This run uses the ASAP7 PDK with modified .lib files. The gates' delay, capacitance and power values were changed, so the results differ from those of the original ASAP7. The other PDK files (.lef, .gds, wire RC) are unchanged.

$ cat config.mk
export PLATFORM = asap7
export DESIGN_NAME = unpacker32to8
export DESIGN_NICKNAME = d
export VERILOG_FILES = /design/src/rtl/unpacker32to8_pkg.sv /design/src/rtl/unpacker32to8.sv
export SDC_FILE = /design/constraint.sdc
export NUM_CORES = 1
export LEC_CHECK = 0
export BUFFER_PORTS_ARGS = -buffer_cell BUFx2_ASAP7_75t_R
export CAP_MARGIN = 10
export CORE_UTILIZATION = 50
export CORNER = TC
export DETAILED_ROUTE_END_ITERATION = 8
export PLACE_DENSITY = 0.74
export SETUP_SLACK_MARGIN = 5.0
export SYNTH_ARGS = -nofsm -noshare
export SYNTH_HDL_FRONTEND = slang
export SYNTH_SLANG_ARGS = --single-unit
export TC_NLDM_LIB_FILES = /design/modified/asap7sc7p5t_AO_RVT_TT_nldm_211120.lib /design/modified/asap7sc7p5t_INVBUF_RVT_TT_nldm_220122.lib /design/modified/asap7sc7p5t_OA_RVT_TT_nldm_211120.lib /design/modified/asap7sc7p5t_SIMPLE_RVT_TT_nldm_211120.lib /design/modified/asap7sc7p5t_SEQ_RVT_TT_nldm_220123.lib
$ cat constraint.sdc
# times in ps, capacitances in fF
create_clock -name clk -period 186 [get_ports clk]
set_input_delay 37.2 -clock clk [delete_from_list [all_inputs] [get_ports clk]]
set_output_delay 37.2 -clock clk [all_outputs]
set_load 5 [all_outputs]
$ cat src/rtl/unpacker32to8_pkg.sv
// Shared width constants for the 32-to-8 unpacker and its 8-to-32 packer sibling.
package unpacker32to8_pkg;

    localparam int unsigned DATA_LEN       = 32;
    localparam int unsigned LVDS_LEN       = 8;
    localparam int unsigned BYTES_PER_WORD = 4;
    localparam int unsigned BYTE_CNT_W     = $clog2(BYTES_PER_WORD);

    localparam logic [BYTE_CNT_W-1:0] LAST_BYTE = BYTE_CNT_W'(BYTES_PER_WORD - 1);

endpackage

$ cat src/rtl/unpacker32to8.sv
// Splits FIFO words into LSB-first bytes using a shift stage and a one-word prefetch stage,
// sustaining one byte per clock with a single-cycle FIFO read latency.
module unpacker32to8
    import unpacker32to8_pkg::*;
#(
    parameter int unsigned DATA_LEN = unpacker32to8_pkg::DATA_LEN,
    parameter int unsigned LVDS_LEN = unpacker32to8_pkg::LVDS_LEN
) (
    input  logic                clk,
    input  logic                rst_n,
    input  logic                fifo_empty,
    output logic                fifo_rd_en,
    input  logic [DATA_LEN-1:0] fifo_data,
    input  logic                flush,
    input  logic                ready_in,
    output logic                valid_out,
    output logic [LVDS_LEN-1:0] data_out
);

    localparam int unsigned CNT_W = BYTE_CNT_W;

    logic [DATA_LEN-1:0] sh_word_q;
    logic [DATA_LEN-1:0] sh_word_d;
    logic                sh_valid_q;
    logic                sh_valid_d;
    logic [CNT_W-1:0]    byte_cnt_q;
    logic [CNT_W-1:0]    byte_cnt_d;
    logic [DATA_LEN-1:0] pf_word_q;
    logic [DATA_LEN-1:0] pf_word_d;
    logic                pf_valid_q;
    logic                pf_valid_d;
    logic                rd_pend_q;
    logic                run_q;
    logic                accept;
    logic                last_accept;

    // run_q keeps reads off until the first clock edge after reset release
    assign fifo_rd_en  = run_q && !fifo_empty && !rd_pend_q && !pf_valid_q && !flush;
    assign accept      = sh_valid_q && ready_in;
    assign last_accept = accept && (byte_cnt_q == LAST_BYTE);
    assign valid_out   = sh_valid_q;

    always_comb begin
        data_out = '0;
        for (int unsigned i = 0; i < BYTES_PER_WORD; i++) begin
            if (byte_cnt_q == CNT_W'(i)) begin
                data_out = sh_word_q[i*LVDS_LEN +: LVDS_LEN];
            end
        end
    end

    // Word-stage next state; a returning read word always lands in a free stage
    always_comb begin
        sh_word_d  = sh_word_q;
        sh_valid_d = sh_valid_q;
        byte_cnt_d = byte_cnt_q;
        pf_word_d  = pf_word_q;
        pf_valid_d = pf_valid_q;

        if (flush) begin
            sh_valid_d = 1'b0;
            pf_valid_d = 1'b0;
            byte_cnt_d = '0;
        end else if (last_accept) begin
            byte_cnt_d = '0;
            if (pf_valid_q) begin
                sh_word_d = pf_word_q;
                if (rd_pend_q) begin
                    pf_word_d = fifo_data;
                end else begin
                    pf_valid_d = 1'b0;
                end
            end else if (rd_pend_q) begin
                sh_word_d = fifo_data;
            end else begin
                sh_valid_d = 1'b0;
            end
        end else begin
            if (accept) begin
                byte_cnt_d = byte_cnt_q + CNT_W'(1);
            end
            if (rd_pend_q) begin
                if (!sh_valid_q) begin
                    sh_word_d  = fifo_data;
                    sh_valid_d = 1'b1;
                    byte_cnt_d = '0;
                end else begin
                    pf_word_d  = fifo_data;
                    pf_valid_d = 1'b1;
                end
            end
        end
    end

    always_ff @(posedge clk or negedge rst_n) begin
        if (!rst_n) begin
            sh_word_q  <= '0;
            sh_valid_q <= 1'b0;
            byte_cnt_q <= '0;
            pf_word_q  <= '0;
            pf_valid_q <= 1'b0;
            rd_pend_q  <= 1'b0;
            run_q      <= 1'b0;
        end else begin
            sh_word_q  <= sh_word_d;
            sh_valid_q <= sh_valid_d;
            byte_cnt_q <= byte_cnt_d;
            pf_word_q  <= pf_word_d;
            pf_valid_q <= pf_valid_d;
            rd_pend_q  <= fifo_rd_en;
            run_q      <= 1'b1;
        end
    end

endmodule

$ cat asap7_excerpts/config.mk
# From asap7/config.mk (excerpt)
# The design's config.mk overrides what is set with ?=.
export DONT_USE_CELLS          = *x1p*_ASAP7* *xp*_ASAP7*
export DONT_USE_CELLS          += SDF* ICG*
export MIN_ROUTING_LAYER       ?= M2
export MIN_CLK_ROUTING_LAYER   ?= M4
export MAX_ROUTING_LAYER       ?= M7
$ cat asap7_excerpts/tech.lef
# From asap7/lef/asap7_tech_1x_201209.lef (excerpt)
LAYER M2
  TYPE ROUTING ;
  DIRECTION HORIZONTAL ;
  WIDTH 0.018 ;
  PITCH 0.045 0.036 ;
END M2
LAYER M3
  TYPE ROUTING ;
  DIRECTION VERTICAL ;
  PITCH 0.036 ;
  WIDTH 0.018 ;
END M3
LAYER M4
  TYPE ROUTING ;
  DIRECTION HORIZONTAL ;
  PITCH 0.048 ;
  WIDTH 0.024 ;
END M4
LAYER M5
  TYPE ROUTING ;
  DIRECTION VERTICAL ;
  PITCH 0.048 ;
  WIDTH 0.024 ;
END M5
LAYER M6
  TYPE ROUTING ;
  DIRECTION HORIZONTAL ;
  PITCH 0.064 ;
  WIDTH 0.032 ;
END M6
LAYER M7
  TYPE ROUTING ;
  DIRECTION VERTICAL ;
  PITCH 0.064 ;
  WIDTH 0.032 ;
  TYPE ROUTING ;
  DIRECTION VERTICAL ;
END M7
# From asap7/lef/asap7sc7p5t_28_R_1x_220121a.lef (excerpt)
SITE asap7sc7p5t
  CLASS CORE ;
  SIZE 0.054 BY 0.270 ;
END asap7sc7p5t
$ cat asap7_excerpts/setRC.tcl
# From asap7/setRC.tcl (excerpt)
# kohm/um and fF/um, for estimates until the routed wires are extracted.
set_layer_rc -layer M2 -resistance 4.62311E-02 -capacitance 1.84542E-01
set_layer_rc -layer M3 -resistance 3.63251E-02 -capacitance 1.53955E-01
set_layer_rc -layer M4 -resistance 2.03083E-02 -capacitance 1.89434E-01
set_layer_rc -layer M5 -resistance 1.93005E-02 -capacitance 1.71593E-01
set_layer_rc -layer M6 -resistance 1.18619E-02 -capacitance 1.76146E-01
set_layer_rc -layer M7 -resistance 1.25311E-02 -capacitance 1.47030E-01
set_wire_rc -signal -resistance 3.23151E-02 -capacitance 1.73323E-01
set_wire_rc -clock -resistance 5.13971E-02 -capacitance 1.44549E-01
$ cat asap7_excerpts/modified/cells.lib
/* modified .lib (not the original values) */
/* Excerpt of the modified library that the flow read. Cells: for some kinds of gate, the type with
   the most total area after synthesis (run 1). Some cells of the worst setup path after layout (run
   1) are included. Some of that path's arcs have their delay table, with only the index points near
   the path's slews and loads. Of an arc's conditions, only those that set its delay on the path are
   kept. The other tables are samples, cut to their first index points. Units and nominal
   conditions, the same in each file, are given once. Everything else is left out. */
/* /design/modified/asap7sc7p5t_AO_RVT_TT_nldm_211120.lib (modified) */
library (asap7sc7p5t_AO_RVT_TT_nldm_211120) {
  delay_model : table_lookup;
  capacitive_load_unit (1,ff);
  leakage_power_unit : "1pW";
  time_unit : "1ps";
  voltage_unit : "1V";
  nom_voltage : 0.7;
  lu_table_template (delay_template_7x7_x1) {
    variable_1 : input_net_transition;
    variable_2 : total_output_net_capacitance;
  }
  power_lut_template (power_template_7x7_x1) {
    variable_1 : input_transition_time;
    variable_2 : total_output_net_capacitance;
  }
  cell (AO21x1_ASAP7_75t_R) {
    area : 0.08748;
    leakage_power () {
      value : 103.133;
    }
    pin (Y) {
      direction : output;
      function : "(A1 * A2) + (B)";
      timing () {
        related_pin : "B";
        timing_sense : positive_unate;
        timing_type : combinational;
        when : "(!A1 * A2)";
        cell_fall (delay_template_7x7_x1) {
          index_1 ("10, 20");
          index_2 ("0.72, 1.44");
          values ( \
            "14.5585, 16.5725", \
            "16.2475, 18.2481" \
          );
        }
      }
      internal_power () {
        related_pin : "B";
        when : "(!A1 * !A2)";
        rise_power (power_template_7x7_x1) {
          index_1 ("5, 10, 20");
          index_2 ("0.72, 1.44");
          values ( \
            "0.0606432, 0.0630756", \
            "0.0581472, 0.0604422", \
            "0.0557016, 0.0576358" \
          );
        }
      }
    }
    pin (A1) {
      direction : input;
      capacitance : 0.66167;
      rise_capacitance : 0.66167;
      fall_capacitance : 0.6515;
    }
    pin (A2) {
      direction : input;
      capacitance : 0.678324;
      rise_capacitance : 0.678324;
      fall_capacitance : 0.677836;
    }
    pin (B) {
      direction : input;
      capacitance : 0.679177;
      rise_capacitance : 0.671767;
      fall_capacitance : 0.679177;
    }
  }
}
/* /design/modified/asap7sc7p5t_INVBUF_RVT_TT_nldm_220122.lib (modified) */
library (asap7sc7p5t_INVBUF_RVT_TT_nldm_211120) {
  lu_table_template (delay_template_7x7_x1) {
    variable_1 : input_net_transition;
    variable_2 : total_output_net_capacitance;
  }
  cell (BUFx2_ASAP7_75t_R) {
    area : 0.0729;
    leakage_power () {
      value : 140.519;
    }
    pin (Y) {
      direction : output;
      function : "A";
    }
    pin (A) {
      direction : input;
      capacitance : 0.587707;
      rise_capacitance : 0.587707;
      fall_capacitance : 0.587653;
    }
  }
  cell (BUFx3_ASAP7_75t_R) {
    area : 0.08748;
    pin (Y) {
      direction : output;
      function : "A";
      timing () {
        related_pin : "A";
        timing_sense : positive_unate;
        timing_type : combinational;
        cell_fall (delay_template_7x7_x1) {
          index_1 ("5, 10, 20");
          index_2 ("1.44, 2.88, 5.76");
          values ( \
            "8.98533, 10.188, 12.2177", \
            "9.89977, 11.1059, 13.1347", \
            "11.8922, 13.0877, 15.1053" \
          );
        }
      }
    }
    pin (A) {
      direction : input;
      capacitance : 0.692549;
      rise_capacitance : 0.692549;
      fall_capacitance : 0.692523;
    }
  }
  cell (INVx1_ASAP7_75t_R) {
    area : 0.04374;
    leakage_power () {
      value : 37.8575;
    }
    pin (Y) {
      direction : output;
      function : "!A";
      timing () {
        related_pin : "A";
        timing_sense : negative_unate;
        timing_type : combinational;
        cell_rise (delay_template_7x7_x1) {
          index_1 ("5, 10, 20");
          index_2 ("0.72, 1.44");
          values ( \
            "6.56179, 9.34919", \
            "8.26439, 11.0351", \
            "11.0135, 14.5052" \
          );
        }
      }
    }
    pin (A) {
      direction : input;
      capacitance : 0.588932;
      rise_capacitance : 0.588932;
      fall_capacitance : 0.588665;
    }
  }
}
/* /design/modified/asap7sc7p5t_OA_RVT_TT_nldm_211120.lib (modified) */
library (asap7sc7p5t_OA_RVT_TT_nldm_211120) {
  lu_table_template (delay_template_7x7_x1) {
    variable_1 : input_net_transition;
    variable_2 : total_output_net_capacitance;
  }
  power_lut_template (power_template_7x7_x1) {
    variable_1 : input_transition_time;
    variable_2 : total_output_net_capacitance;
  }
  cell (OA211x2_ASAP7_75t_R) {
    area : 0.11664;
    leakage_power () {
      value : 155.277;
    }
    pin (Y) {
      direction : output;
      function : "(A1 * B * C) + (A2 * B * C)";
      timing () {
        related_pin : "B";
        timing_sense : positive_unate;
        timing_type : combinational;
        when : "(A1 * A2 * C)";
        cell_fall (delay_template_7x7_x1) {
          index_1 ("5, 10, 20");
          index_2 ("1.44, 2.88");
          values ( \
            "29.1247, 32.4523", \
            "30.5734, 33.9288", \
            "33.3127, 36.652" \
          );
        }
      }
      internal_power () {
        related_pin : "C";
        when : "(!A1 * A2 * B)";
        rise_power (power_template_7x7_x1) {
          index_1 ("5, 10");
          index_2 ("1.44, 2.88, 5.76");
          values ( \
            "0.158732, 0.163946, 0.170608", \
            "0.15707, 0.162401, 0.16952" \
          );
        }
      }
    }
    pin (A1) {
      direction : input;
      capacitance : 0.497854;
      rise_capacitance : 0.492785;
      fall_capacitance : 0.497854;
    }
    pin (A2) {
      direction : input;
      capacitance : 0.527246;
      rise_capacitance : 0.526984;
      fall_capacitance : 0.527246;
    }
    pin (B) {
      direction : input;
      capacitance : 0.401688;
      rise_capacitance : 0.401688;
      fall_capacitance : 0.3953;
    }
    pin (C) {
      direction : input;
      capacitance : 0.412543;
      rise_capacitance : 0.412543;
      fall_capacitance : 0.403773;
    }
  }
}
/* /design/modified/asap7sc7p5t_SIMPLE_RVT_TT_nldm_211120.lib (modified) */
library (asap7sc7p5t_SIMPLE_RVT_TT_nldm_211120) {
  lu_table_template (delay_template_7x7_x1) {
    variable_1 : input_net_transition;
    variable_2 : total_output_net_capacitance;
  }
  cell (AND2x2_ASAP7_75t_R) {
    area : 0.08748;
    leakage_power () {
      value : 103.352;
    }
    pin (Y) {
      direction : output;
      function : "(A * B)";
      timing () {
        related_pin : "A";
        timing_sense : positive_unate;
        timing_type : combinational;
        cell_rise (delay_template_7x7_x1) {
          index_1 ("5, 10");
          index_2 ("1.44, 2.88, 5.76");
          values ( \
            "17.8557, 21.1482, 26.8688", \
            "18.9687, 22.2513, 27.9939" \
          );
        }
      }
    }
    pin (A) {
      direction : input;
      capacitance : 0.575158;
      rise_capacitance : 0.575158;
      fall_capacitance : 0.559423;
    }
    pin (B) {
      direction : input;
      capacitance : 0.626323;
      rise_capacitance : 0.62597;
      fall_capacitance : 0.626323;
    }
  }
  cell (MAJx2_ASAP7_75t_R) {
    area : 0.13122;
    leakage_power () {
      value : 137.649;
    }
    pin (Y) {
      direction : output;
      function : "(A * B) + (A * C) + (B * C)";
      timing () {
        related_pin : "A";
        timing_sense : positive_unate;
        timing_type : combinational;
        cell_rise (delay_template_7x7_x1) {
          index_1 ("5, 10");
          index_2 ("1.44, 2.88");
          values ( \
            "15.4826, 18.23", \
            "16.5365, 19.2784" \
          );
        }
      }
    }
    pin (A) {
      direction : input;
      capacitance : 0.501999;
      rise_capacitance : 0.501693;
      fall_capacitance : 0.501999;
    }
    pin (B) {
      direction : input;
      capacitance : 0.947276;
      rise_capacitance : 0.939767;
      fall_capacitance : 0.947276;
    }
    pin (C) {
      direction : input;
      capacitance : 0.805568;
      rise_capacitance : 0.805568;
      fall_capacitance : 0.80487;
    }
  }
  cell (NAND2x1_ASAP7_75t_R) {
    area : 0.08748;
    leakage_power () {
      value : 68.4266;
    }
    pin (Y) {
      direction : output;
      function : "(!A) + (!B)";
      timing () {
        related_pin : "B";
        timing_sense : negative_unate;
        timing_type : combinational;
        cell_fall (delay_template_7x7_x1) {
          index_1 ("5, 10");
          index_2 ("0.72, 1.44");
          values ( \
            "5.15262, 6.84122", \
            "6.43355, 8.11686" \
          );
        }
      }
    }
    pin (A) {
      direction : input;
      capacitance : 1.14861;
      rise_capacitance : 1.14861;
      fall_capacitance : 1.10661;
    }
    pin (B) {
      direction : input;
      capacitance : 1.14878;
      rise_capacitance : 1.14706;
      fall_capacitance : 1.14878;
    }
  }
  cell (NOR2x1_ASAP7_75t_R) {
    area : 0.08748;
    leakage_power () {
      value : 46.7758;
    }
    pin (Y) {
      direction : output;
      function : "(!A * !B)";
      timing () {
        related_pin : "A";
        timing_sense : negative_unate;
        timing_type : combinational;
        cell_rise (delay_template_7x7_x1) {
          index_1 ("5, 10, 20");
          index_2 ("0.72, 1.44, 2.88");
          values ( \
            "6.17244, 8.03836, 11.7142", \
            "7.17242, 9.05307, 12.7481", \
            "8.76012, 10.8528, 14.5676" \
          );
        }
      }
    }
    pin (A) {
      direction : input;
      capacitance : 0.961306;
      rise_capacitance : 0.925193;
      fall_capacitance : 0.961306;
    }
    pin (B) {
      direction : input;
      capacitance : 0.976493;
      rise_capacitance : 0.976493;
      fall_capacitance : 0.974122;
    }
  }
  cell (OR4x1_ASAP7_75t_R) {
    area : 0.10206;
    leakage_power () {
      value : 53.2961;
    }
    pin (Y) {
      direction : output;
      function : "(A) + (B) + (C) + (D)";
      timing () {
        related_pin : "A";
        timing_sense : positive_unate;
        timing_type : combinational;
        cell_rise (delay_template_7x7_x1) {
          index_1 ("5, 10, 20");
          index_2 ("0.72, 1.44, 2.88");
          values ( \
            "13.4965, 16.5622, 22.3852", \
            "15.1914, 18.2426, 24.071", \
            "18.1063, 21.1593, 26.9953" \
          );
        }
      }
    }
    pin (A) {
      direction : input;
      capacitance : 0.709448;
      rise_capacitance : 0.709448;
      fall_capacitance : 0.705073;
    }
    pin (B) {
      direction : input;
      capacitance : 0.656707;
      rise_capacitance : 0.643878;
      fall_capacitance : 0.656707;
    }
    pin (C) {
      direction : input;
      capacitance : 0.651855;
      rise_capacitance : 0.639065;
      fall_capacitance : 0.651855;
    }
    pin (D) {
      direction : input;
      capacitance : 0.675006;
      rise_capacitance : 0.660202;
      fall_capacitance : 0.675006;
    }
  }
  cell (TIEHIx1_ASAP7_75t_R) {
    area : 0.04374;
    leakage_power () {
      value : 0.543636;
    }
    pin (H) {
      direction : output;
      function : "1";
    }
  }
}
/* /design/modified/asap7sc7p5t_SEQ_RVT_TT_nldm_220123.lib (modified) */
library (asap7sc7p5t_SEQ_RVT_TT_nldm_220123) {
  lu_table_template (delay_template_7x7) {
    variable_1 : input_net_transition;
    variable_2 : total_output_net_capacitance;
  }
  power_lut_template (passive_power_template_7x1) {
    variable_1 : input_transition_time;
  }
  cell (DFFASRHQNx1_ASAP7_75t_R) {
    area : 0.37908;
    leakage_power () {
      value : 239.501;
    }
    pin (QN) {
      direction : output;
      function : "IQN";
      timing () {
        related_pin : "CLK";
        timing_sense : non_unate;
        timing_type : rising_edge;
        cell_rise (delay_template_7x7) {
          index_1 ("10, 20");
          index_2 ("0.72, 1.44, 2.88");
          values ( \
            "38.1677, 41.9008, 48.0459", \
            "40.5836, 44.3292, 50.4676" \
          );
        }
      }
    }
    pin (CLK) {
      direction : input;
      capacitance : 0.536963;
      rise_capacitance : 0.536963;
      fall_capacitance : 0.534871;
      internal_power () {
        when : "(!D * !RESETN * !SETN * !QN)";
        rise_power (passive_power_template_7x1) {
          index_1 ("5, 10");
          values ( \
            "0.19225, 0.190158" \
          );
        }
      }
    }
    pin (D) {
      direction : input;
      capacitance : 0.651548;
      rise_capacitance : 0.651548;
      fall_capacitance : 0.648156;
    }
    pin (RESETN) {
      direction : input;
      capacitance : 0.858156;
      rise_capacitance : 0.858156;
      fall_capacitance : 0.855296;
    }
    pin (SETN) {
      direction : input;
      capacitance : 1.25216;
      rise_capacitance : 1.2496;
      fall_capacitance : 1.25216;
    }
    ff (IQN,IQNN) {
      clear : "!SETN";
      clocked_on : "CLK";
      next_state : "!D";
      preset : "!RESETN";
    }
  }
}
# results with the modified .lib
After elaboration in Yosys (flattened, before gate mapping) --
Index checks and enable logic that the tools add are counted.
Cells by class: $add $sub $neg 1, equality and inequality tests 7, muxes and demuxes 29, bitwise logic cells 1, reduce and logical (&&, ||, !) cells 20
Operators with widths (count):
- 2-to-1 mux 32 bit | 9
- 2-to-1 mux 8 bit | 4
- 2-to-1 mux 1 bit | 11
- 2-to-1 mux 2 bit | 5
- AND reduction 4 bit | 2
- logical AND 1 bit | 6
- != test 3 bit (second input constant) | 2
- nonzero test 2 bit | 3
- nonzero test 3 bit | 2
- equality test 2 bit (second input constant) | 2
- zero test 1 bit | 4
- AND reduction 3 bit | 1
- adder 2 x 1 -> 2 bit (second input constant) | 1
- equality test 2 x 1 -> 1 bit (second input constant) | 1
- zero test 2 bit | 1
- != test 2 x 1 -> 1 bit (second input constant) | 1
- != test 2 bit (second input constant) | 1
- AND reduction 2 bit | 1
- NOT 1 bit | 1
Word-level totals: register bits after elaboration 70, input bits 37, output and inout bits 10

Depth between registers and ports, before layout --
Gate-level depths: netlist (run 1).
word-level depth 6, mapped depth 8

Least setup slack after synthesis (run 1) --
Ideal clock, no wire load.
path type flip-flop to flip-flop, start point reg byte_cnt_q[1], end point reg sh_word_q[0], library setup time 13.8 ps, data arrival time 180.1 ps, data required time 172.2 ps, setup slack -7.9 ps, cell stages (with the launch flop) 8, path buffers 3, period minus slack after synthesis 193.9 ps, path through DFFASRHQNx1 > BUFx6f > OR2x2 > OR4x1 > BUFx5 > BUFx3 > OA211x2 > AOI21x1
Between the ends: longest elaborated chain between the ends 4, elaborated cells on any way between the ends 6, classes of those cells eq/ne: 2; mux: 1; reduce/logical: 3
Ends and longest elaborated chain:
- start: declaration | RTL line unpacker32to8.sv:26 | logic [CNT_W-1:0] byte_cnt_q;
- start signal: assignment | RTL line unpacker32to8.sv:107 | byte_cnt_q <= byte_cnt_d;
- equality test 2 bit * | RTL line unpacker32to8.sv:40 | assign last_accept = accept && (byte_cnt_q == LAST_BYTE);
- logical AND 1 bit * | RTL line unpacker32to8.sv:40
- != test 2 x 1 -> 1 bit (no line) or nonzero test 2 bit (tied branches)
- AND reduction 4 bit (no line)
- end signal: assignment | RTL line unpacker32to8.sv:105 | sh_word_q <= sh_word_d;
- end: declaration | RTL line unpacker32to8.sv:22 | logic [DATA_LEN-1:0] sh_word_q;
Mark *: on every way between the ends. The rest lies on a longest branch, timed or not. A chain may end at the register's enable or synchronous reset.

Final worst setup path (run 1) --
start point reg byte_cnt_q[1], end point out data_out[4]
Between the ends: longest elaborated chain between the ends 5, elaborated cells on any way between the ends 8, classes of those cells eq/ne: 3; mux: 4; reduce/logical: 1
Ends and longest elaborated chain:
- zero test 2 bit | RTL line unpacker32to8.sv:46 | if (byte_cnt_q == CNT_W'(i)) begin
- 2-to-1 mux 8 bit (3 in series) | RTL line unpacker32to8.sv:46
- 2-to-1 mux 8 bit * | RTL line unpacker32to8.sv:46
- end: declaration | RTL line unpacker32to8.sv:17 | output logic [LVDS_LEN-1:0] data_out
Marked as above.

Use of the excerpt's cells after synthesis (run 1) --
Cells by type:
- DFFASRHQNx1 | count 70, area of all instances 26.536 µm²
- OA211x2 | count 40, area of all instances 4.666 µm²
- AO21x1 | count 48, area of all instances 4.199 µm²
- NAND2x1 | count 43, area of all instances 3.762 µm²
- NOR2x1 | count 42, area of all instances 3.674 µm²
- BUFx2 | count 16, area of all instances 1.166 µm²
- INVx1 | count 22, area of all instances 0.962 µm²
- BUFx3 | count 5, area of all instances 0.437 µm²
- OR4x1 | count 3, area of all instances 0.306 µm²
- AND2x2 | count 3, area of all instances 0.262 µm²
- MAJx2 | count 1, area of all instances 0.131 µm²
- TIEHIx1 | count 1, area of all instances 0.044 µm²
- other types (13) | count 51, area of all instances 5.978 µm²
- total | count 345, area of all instances 52.124 µm²

Worst setup path after layout (run 1), arc by arc --
With extracted wires. A load is pins plus wire; the timer also models wire resistance, so a delay can differ from the table's value at that load.
Start of the path: path type flip-flop to output port, clock arrival at the launching flip-flop 33.7 ps
Arcs:
- DFFASRHQNx1 | pins CLK -> QN, edges rise -> rise, wire delay to the input 0.0 ps, slew at the input 19.8 ps, fanout 2, output load 1.57 fF, cell delay 44.8 ps
- BUFx3 | pins A -> Y, edges rise -> rise, wire delay to the input 0.1 ps, slew at the input 19.8 ps, fanout 5, output load 7.72 fF, cell delay 15.7 ps
- BUFx12f | pins A -> Y, edges rise -> rise, wire delay to the input 0.4 ps, slew at the input 15.1 ps, fanout 5, output load 7.39 fF, cell delay 10.0 ps
- NAND2x1 | pins B -> Y, edges rise -> fall, wire delay to the input 1.4 ps, slew at the input 7.4 ps, fanout 1, output load 0.56 fF, cell delay 5.4 ps
- OA211x2 | pins B -> Y, edges fall -> fall, wire delay to the input 0.0 ps, slew at the input 7.5 ps, fanout 1, output load 0.78 fF, cell delay 28.3 ps
- AO21x1 | pins B -> Y, edges fall -> fall, wire delay to the input 0.1 ps, slew at the input 10.9 ps, fanout 1, output load 1.35 fF, cell delay 16.4 ps
- BUFx3 | pins A -> Y, edges fall -> fall, wire delay to the input 0.2 ps, slew at the input 9.4 ps, fanout 1, output load 5.19 fF, cell delay 12.4 ps
At the end point: data arrival time 169.2 ps, data required time 148.8 ps, setup slack -20.4 ps

# results with the modified .lib
==> results of run 1 <==
power by group:
| group | leakage (nW) | total [mW] | switching (mW) | internal (mW) |
|---|---|---|---|---|
| clock | 1.03 | 0.213 | 0.164 | 0.0491 |
| combinational | 46.4 | 0.200 | 0.115 | 0.0848 |
| sequential | 10.9 | 0.425 | 0.0726 | 0.353 |
| total | 58.4 | 0.838 | 0.352 | 0.487 |
final cells by class:
cell class | instances | area share, %
flip-flops and latches | 70 | 38.0
multi-input cells | 225 | 34.4
repair buffers | 107 | 16.9
tie cells | 71 | 4.44
well taps | 74 | 3.09
inverters | 23 | 1.56
clock buffers | 12 | 1.31
clock inverters | 2 | 0.209
repair inverters | 1 | 0.146
sequential cells by signal, indices dropped and copies added, names as in the netlist:
signal and count:
rd_pend_q 1, byte_cnt_q 2, sh_word_q 32, valid_out 1, pf_valid_q 1, pf_word_q 32, run_q 1
what timing repair did:
item                       4_1_cts  5_1_grt
setup buffers                   12       12
gates cloned                     7        3
gates resized for setup         36       53
setup endpoints to repair       71       73
pin swaps                        7       16
hold buffers                     0        0
per-stage QoR:
stage / hold WS, ps / cell area (um2) / utilization, % / total power [mW]
CTS: 9.06 / 65.5 / 64.6 / 0.812
detailed placement: 41.1 / 61.6 / 60.8 / 0.600
global placement: 41.0 / 61.6 / 60.8 / 0.595
floorplan: 22.0 / 55.5 / - / 0.543
global route: 7.80 / 69.9 / 68.9 / 0.871
finish: 7.41 / 69.9 / 68.9 / 0.838
worst paths after layout:
| path | slack (ps) | cells after the start | to |
|---|---|---|---|
| hold / removal | 7 | 2 | pf_word_q[5]$_DFFE_PN0P_ |
| setup reg to reg | -20 | 9 | sh_word_q[25]$_DFFE_PN0P_ |
| setup / recovery | -20 | 6 | data_out[4] |
| hold reg to reg | 40 | 1 | sh_word_q[3]$_DFFE_PN0P_ |
| min in group clk | 10 | 2 | byte_cnt_q[0]$_DFF_PN0_ |
| max in group asynchronous | 140 | 2 | pf_word_q[8]$_DFFE_PN0P_ |
layout by cell type (no fill, tap or decap), drive strengths merged, types with 3 or more instances in the layout:
cell type	instances
NAND2	43
INV	26
AOI21	32
DFFASRHQN	70
NOR2	42
OA21	3
BUF	119
AND2	3
TIEHI	71
OA211	40
OR4	3
AO21	49
cell families after synthesis:
| group | synth area share [%] |
|---|---|
| adder cells (fa/ha/maj) | 0.252 |
| buffers and inverters | 6.60 |
| other | 0.0839 |
| flip-flops | 50.9 |
| AND/OR/NAND/NOR | 16.4 |
| AO/OA/AOI/OAI | 25.8 |
per-layer routing:
| metal | up-vias | GRT usage, % | routed length [um] |
|---|---|---|---|
| M4 | 32 | 2.11 | 86 |
| M3 | 218 | 17.3 | 573 |
| M1 | 1421 | - | - |
| M5 | 3 | 3.51 | 39 |
| M2 | 2105 | 19.9 | 390 |
| M7 | - | 0 | 0 |
| M6 | 0 | 0 | 3 |
worst max-delay path, stage by stage (launching register included):
cell	delay [ps]
DFFASRHQNx1	45
BUFx3	16
BUFx12f	10
NAND2x1	5
OA211x2	28
AO21x1	16
BUFx3	12
==> metrics.md, run 1 <==
| Metric | Value |
|---|---|
| Area of the multi-input gates | `approximately 24 um2` |
| Cell Area, Synth | `approximately 52 um2` |
| Clock Latency Late Sink | `34 ps` |
| P per Cell Area | `approximately 12000 mW/mm2` |
| Yosys warning total | `1` |
| Sequential element share of the synthesized area | `approximately 51%` |
| Min-Delay Path Class | `in -> async` |
| Via density per instance | `6.46` |
| Nets | `545` |
| Peak supply drop | `4570 uV` |
| Min cycle time layout | `206 ps` |
| Total gr overflow | `0` |
| WP data required | `about 150 ps` |
| DP Worst Slack | `-5.28 ps` |
| Synth Instances | `about 350` |
| H-tree lvl count | `3` |
| Crit. Startpoint | `byte_cnt_q[1]$_DFF_PN0_` |
| Post-synth top cells | `DFFASRHQNx1 (70), AO21x1 (48), NAND2x1 (43)` |
| Initial drt markers | `87` |
| Status | `complete, but fails checks` |
| Cells after DPL | `537` |
| Register bit total from synthesis | `70` |
| Global-route wire length before repair | `1660 um` |
| Final cell count without fillers | `585` |
| Yosys cell types | `25` |
| Clock transition at path regs | `20 ps` |
| Pins Over Slew Limit | `0` |
| Count leader, synth | `DFFASRHQNx1` |
| Num ports | `47` |
| Syn-to-layout area delta | `34.1%` |
| Asr flop ratio synth | `100%` |
| Critical Path End Type | `primary output` |
| WL final | `1090 um` |
| Number of max-cap violations | `0` |
| Initial DRT Pass Iterations | `4` |
| Clk_skew | `3.21 ps` |
| # DRC | `0` |
| DR WL/cell | `1.87 um` |
| Setup Crit Path Kind | `reg -> out` |
| CTS Sinks | `70` |
| Die Y | `approximately 12 um` |
| Actual slew at the worst max-slew pin | `112 ps` |
| CTS buffer count | `9` |
| Yosys top cell by area | `DFFASRHQNx1` |
| Startpoint types | `flip-flop` |
| Initial core utilization | `51.4%` |
| Final hold vios | `0` |
| Largest net degree at the start of global routing | `71` |
| Overall routing resource usage | `slightly below 9%` |
| Longest Clk Path Bufs | `2` |
| Critical Path AT | `169 ps` |
| Vias | `about 3800` |
| Crit-path max FO | `5` |
| Reg-to-reg startpoint | `byte_cnt_q[1]$_DFF_PN0_` |
| ANT nets after route | `0` |
| Max_slew headroom | `65.0%` |
| Fin crit share | `111%` |
| # diodes | `0` |
| Register Area | `26.5 um2` |
| Global placement routability congestion | `0.525` |
| CTS tree | `done` |
| Setup violations, final | `73` |
| RSZ-0062 raised after global routing | `yes` |
| Vias in the first global route | `3425` |
| Leakage | `58.4 nW` |
| Worst setup margin | `-20.4 ps` |
| Main synth FF type | `DFFASRHQNx1` |
| Fillers | `554` |
| Hpwl dp | `just over 700 um` |
| Fmax achieved | `between 4 and 5 GHz` |
| Avg Cell Area, Syn | `0.151 um2` |
| Setup TNS | `-1157 ps` |
| Port Buffers | `46` |
| Core ar. | `101 um2` |
| Failing checks | `negative setup slack` |
| Top-area cell type share of the netlist area | `slightly above 50%` |
| Synth area leaders | `DFFASRHQNx1 (51%), OA211x2 (9.0%), AO21x1 (8.1%), NAND2x1 (7.2%), AOI21x1 (7.2%)` |
| Die width | `12.2 um` |
| Clock root cell | `BUFx2` |
| Share of cells above drive strength 1 | `40.3%` |
| Full die area | `149 um2` |
| FP Rows | `37` |
Note: power is estimated with default switching activity, not from simulation.
==> inputs of run 2 (changes only) <==
--- a/config.mk
+++ b/config.mk
@@ -10,7 +10,7 @@
 export CORE_UTILIZATION = 50
 export CORNER = TC
 export DETAILED_ROUTE_END_ITERATION = 8
-export PLACE_DENSITY = 0.74
+export PLACE_DENSITY = 0.72
 export SETUP_SLACK_MARGIN = 5.0
 export SYNTH_ARGS = -nofsm -noshare
 export SYNTH_HDL_FRONTEND = slang
==> constraint.sdc (replaced) <==
# times in ps, capacitances in fF
create_clock -name clk -period 235 [get_ports clk]
set_input_delay 47 -clock clk [delete_from_list [all_inputs] [get_ports clk]]
set_output_delay 47 -clock clk [all_outputs]
set_load 5 [all_outputs]
# results with the modified .lib
==> metrics.md, run 2 (same netlist as run 1, synthesis figures left out) <==
| Metric | Value |
|---|---|
| Via density per instance | `6.52 (was 6.46)` |
| Status | `complete, no violations (was complete, but fails checks)` |
| Commonest cells after routing, fill and taps aside | `TIEHIx1 (71), DFFASRHQNx1 (70), BUFx2 (55) (was TIEHIx1 (71), DFFASRHQNx1 (70), AO21x1 (48), BUFx2 (48), OA211x2 (40))` |
| Finished Cell Area | `61.4 um2 (was 69.9 um2)` |
| Min-Delay Path Class | `in -> async (unchanged)` |
| Clk_skew | `3.89 ps (was 3.21 ps)` |
| Hpwl dp | `645 um (was 704 um)` |
| RSZ-0062 raised after global routing | `no (was yes)` |
| Cts hold-fix bufs | `0 (unchanged)` |
| Critical Path End Type | `flip-flop (was primary output)` |
| Num ports | `47 (unchanged)` |
| Full die area | `149 um2 (unchanged)` |
| Fin crit share | `97.2%` |
| Total gr overflow | `0 (unchanged)` |
| Die Y | `12.2 um (unchanged)` |
| CTS tree | `done (unchanged)` |
| Largest net degree at the start of global routing | `71 (unchanged)` |
| Startpoint types | `flip-flop (unchanged)` |
| CP most frequent cell | `BUFx3 (unchanged)` |
| Max_slew headroom | `54.2% (was 65.0%)` |
| Register Area | `26.5 um2 (unchanged)` |
| Pins Over Slew Limit | `0 (unchanged)` |
| Overall routing resource usage | `7.93% (was 8.69%)` |
| Longest Clk Path Bufs | `2 (unchanged)` |
| Buffering stage count on the worst path with inverters included | `3 (unchanged)` |
| Vias | `3535 (was 3779)` |
| Switching Fraction | `43.1% (was 41.9%)` |
| WP data required | `256 ps (was 149 ps)` |
| CP delay by family, top | `simple AND/OR/NAND/NOR gates (was flip-flops)` |
| Gate power share | `21.8% (was 23.8%)` |
| CTS Sinks | `70 (unchanged)` |
| P_int | `372 uW (was 487 uW)` |
| Share of cells above drive strength 1 | `28.0% (was 40.3%)` |
| WL final | `936 um (was 1090 um)` |
| Clock Latency Late Sink | `35 ps (was 34 ps)` |
| Total Power | `653 uW (was 838 uW)` |
| Leakage | `38.4 nW (was 58.4 nW)` |
| Initial drt markers | `91 (was 87)` |
| Slowest stage cell on the critical path | `OR4x1 (was DFFASRHQNx1)` |
| Min cycle time layout | `228 ps` |
| Crit-path max FO | `26 (was 5)` |
| Initial core utilization | `51.4% (unchanged)` |
| Most common cell after layout, fill and taps aside | `TIEHIx1 (unchanged)` |
| Share of total power in the clock network | `28.3% (was 25.4%)` |
| Die width | `12.2 um (unchanged)` |
| # DRC | `0 (unchanged)` |
| CTS buffer count | `9 (unchanged)` |
| Core ar. | `101 um2 (unchanged)` |
| Largest registers | `pf_word_q (32), sh_word_q (32), byte_cnt_q (2) (unchanged)` |
| Syn-to-layout area delta | `17.8% (was 34.1%)` |
| Final hold vios | `0 (unchanged)` |
| P per Cell Area | `10600 mW/mm2 (was 12000 mW/mm2)` |
| Vias in the first global route | `3220 (was 3425)` |
| Net Sw Power | `281 uW (was 352 uW)` |
| Area after DPL | `59.3 um2 (was 61.6 um2)` |
| DR WL/cell | `1.73 um (was 1.87 um)` |
| Setup TNS | `0 ps (was -1157 ps)` |
| Area of the multi-input gates | `22.1 um2 (was 24.0 um2)` |
| Initial DRT Pass Iterations | `4 (unchanged)` |
| Fillers | `585 (was 554)` |
| Clock transition at path regs | `22 ps (was 20 ps)` |
| Global placement routability congestion | `0.529 (was 0.525)` |
| Number of max-cap violations | `0 (unchanged)` |
| Setup violations, final | `0 (was 73)` |
| # diodes | `0 (unchanged)` |
| CP cell instances | `BUFx3 > BUFx3 > OR2x2 > OR4x1 > BUFx3 > OA211x2 > AOI21x1 (was BUFx3 > BUFx12f > NAND2x1 > OA211x2 > AO21x1 > BUFx3)` |
| H-tree lvl count | `3 (unchanged)` |
| Port Buffers | `46 (unchanged)` |
| Actual slew at the worst max-slew pin | `147 ps (was 112 ps)` |
| Critical Path AT | `249 ps (was 169 ps)` |
| Fin Hold WS | `10.4 ps (was 7.41 ps)` |
| Setup Crit Path Kind | `reg -> reg (was reg -> out)` |
| FP Rows | `37 (unchanged)` |
| ANT nets after route | `0 (unchanged)` |
| Fmax achieved | `4.38 GHz` |
| Crit-path max cell delay | `47 ps (was 45 ps)` |
| Global-route wire length before repair | `1530 um (was 1660 um)` |
| Sequential Power Share | `49.9% (was 50.7%)` |
| Nets | `500 (was 545)` |
| Peak supply drop | `4030 uV (was 4570 uV)` |
| Clock root cell | `BUFx2 (unchanged)` |
==> run 2: changes by cell type in the layout (fill, tap and decap cells not counted), moves of 2 or more <==
| cell | before | now |
|---|---|---|
| BUFx12f | 11 | 0 |
| BUFx2 | 48 | 55 |
| BUFx3 | 39 | 12 |
| BUFx4f | 3 | 1 |
| BUFx6f | 17 | 3 |
| INVx4 | 0 | 2 |
| NAND2x1 | 39 | 43 |
| NAND2x2 | 4 | 0 |
| NOR2x1 | 15 | 42 |
| NOR2x2 | 27 | 0 |
==> run 2: final timing paths <==
path / slack (ps) / endpoint / depth (start not counted) / startpoint
worst min register to register: 40 / sh_word_q[4]$_DFFE_PN0P_ / 1 / sh_word_q[4]$_DFFE_PN0P_
worst max-delay path: 7 / sh_word_q[26]$_DFFE_PN0P_ / 7 / byte_cnt_q[1]$_DFF_PN0_
max in group asynchronous: 171 / pf_word_q[9]$_DFFE_PN0P_ / 2 / rst_n
worst max register to register: 7 / sh_word_q[26]$_DFFE_PN0P_ / 7 / byte_cnt_q[1]$_DFF_PN0_
worst min-delay path: 10 / pf_word_q[5]$_DFFE_PN0P_ / 2 / rst_n
min in group clk: 18 / byte_cnt_q[0]$_DFF_PN0_ / 2 / flush
==> run 2: metal layers <==
| metal | wire length (um) | track usage (%) | part of all wire [%] | up-vias |
|---|---|---|---|---|
| M7 | 0 | 0 | 0 | - |
| M6 | 0 | 0 | 0 | 0 |
| M5 | 32 | 3.01 | 3.4 | 0 |
| M4 | 74 | 2.38 | 7.9 | 34 |
| M3 | 462 | 15.0 | 49 | 171 |
| M2 | 366 | 18.8 | 39 | 1997 |
| M1 | - | - | - | 1333 |
==> run 2: area by class of cell <==
cell class              instances  share of cell area [%]
clock inverters                 6                   0.855
repair buffers                 63                    8.38
multi-input cells             225                    36.0
flip-flops and latches         70                    43.2
tie cells                      71                    5.06
well taps                      74                    3.51
clock buffers                  10                    1.26
inverters                      23                    1.71
==> run 2: power groups by stage <==
stage	Combinational [mW]	Clock (mW)	Sequential [mW]
6_report	0.142	0.185	0.326
5_1_grt	0.152	0.199	0.330
4_1_cts	0.141	0.188	0.327
3_5_place_dp	0.140	0	0.333
3_3_place_gp	0.138	0	0.332
2_1_floorplan	0.105	0	0.325
==> run 2: repair_timing <==
item,4_1_cts,5_1_grt
gates resized for setup,5,3
setup buffers,1,5
endpoints found under the hold margin,0,0
setup endpoints to repair,8,13
pin swaps,0,1
cloned,0,1
==> run 2: per-stage QoR <==
step | worst slack (ps) | util [%] | std cells
detailed placement | 16.2 | 58.5 | 519
global route | 5.28 | 60.5 | 542
global placement | 20.4 | 58.5 | 519
CTS | 7.66 | 59.9 | 536
finish | 6.61 | 60.5 | 542
floorplan | 41.1 | - | 415
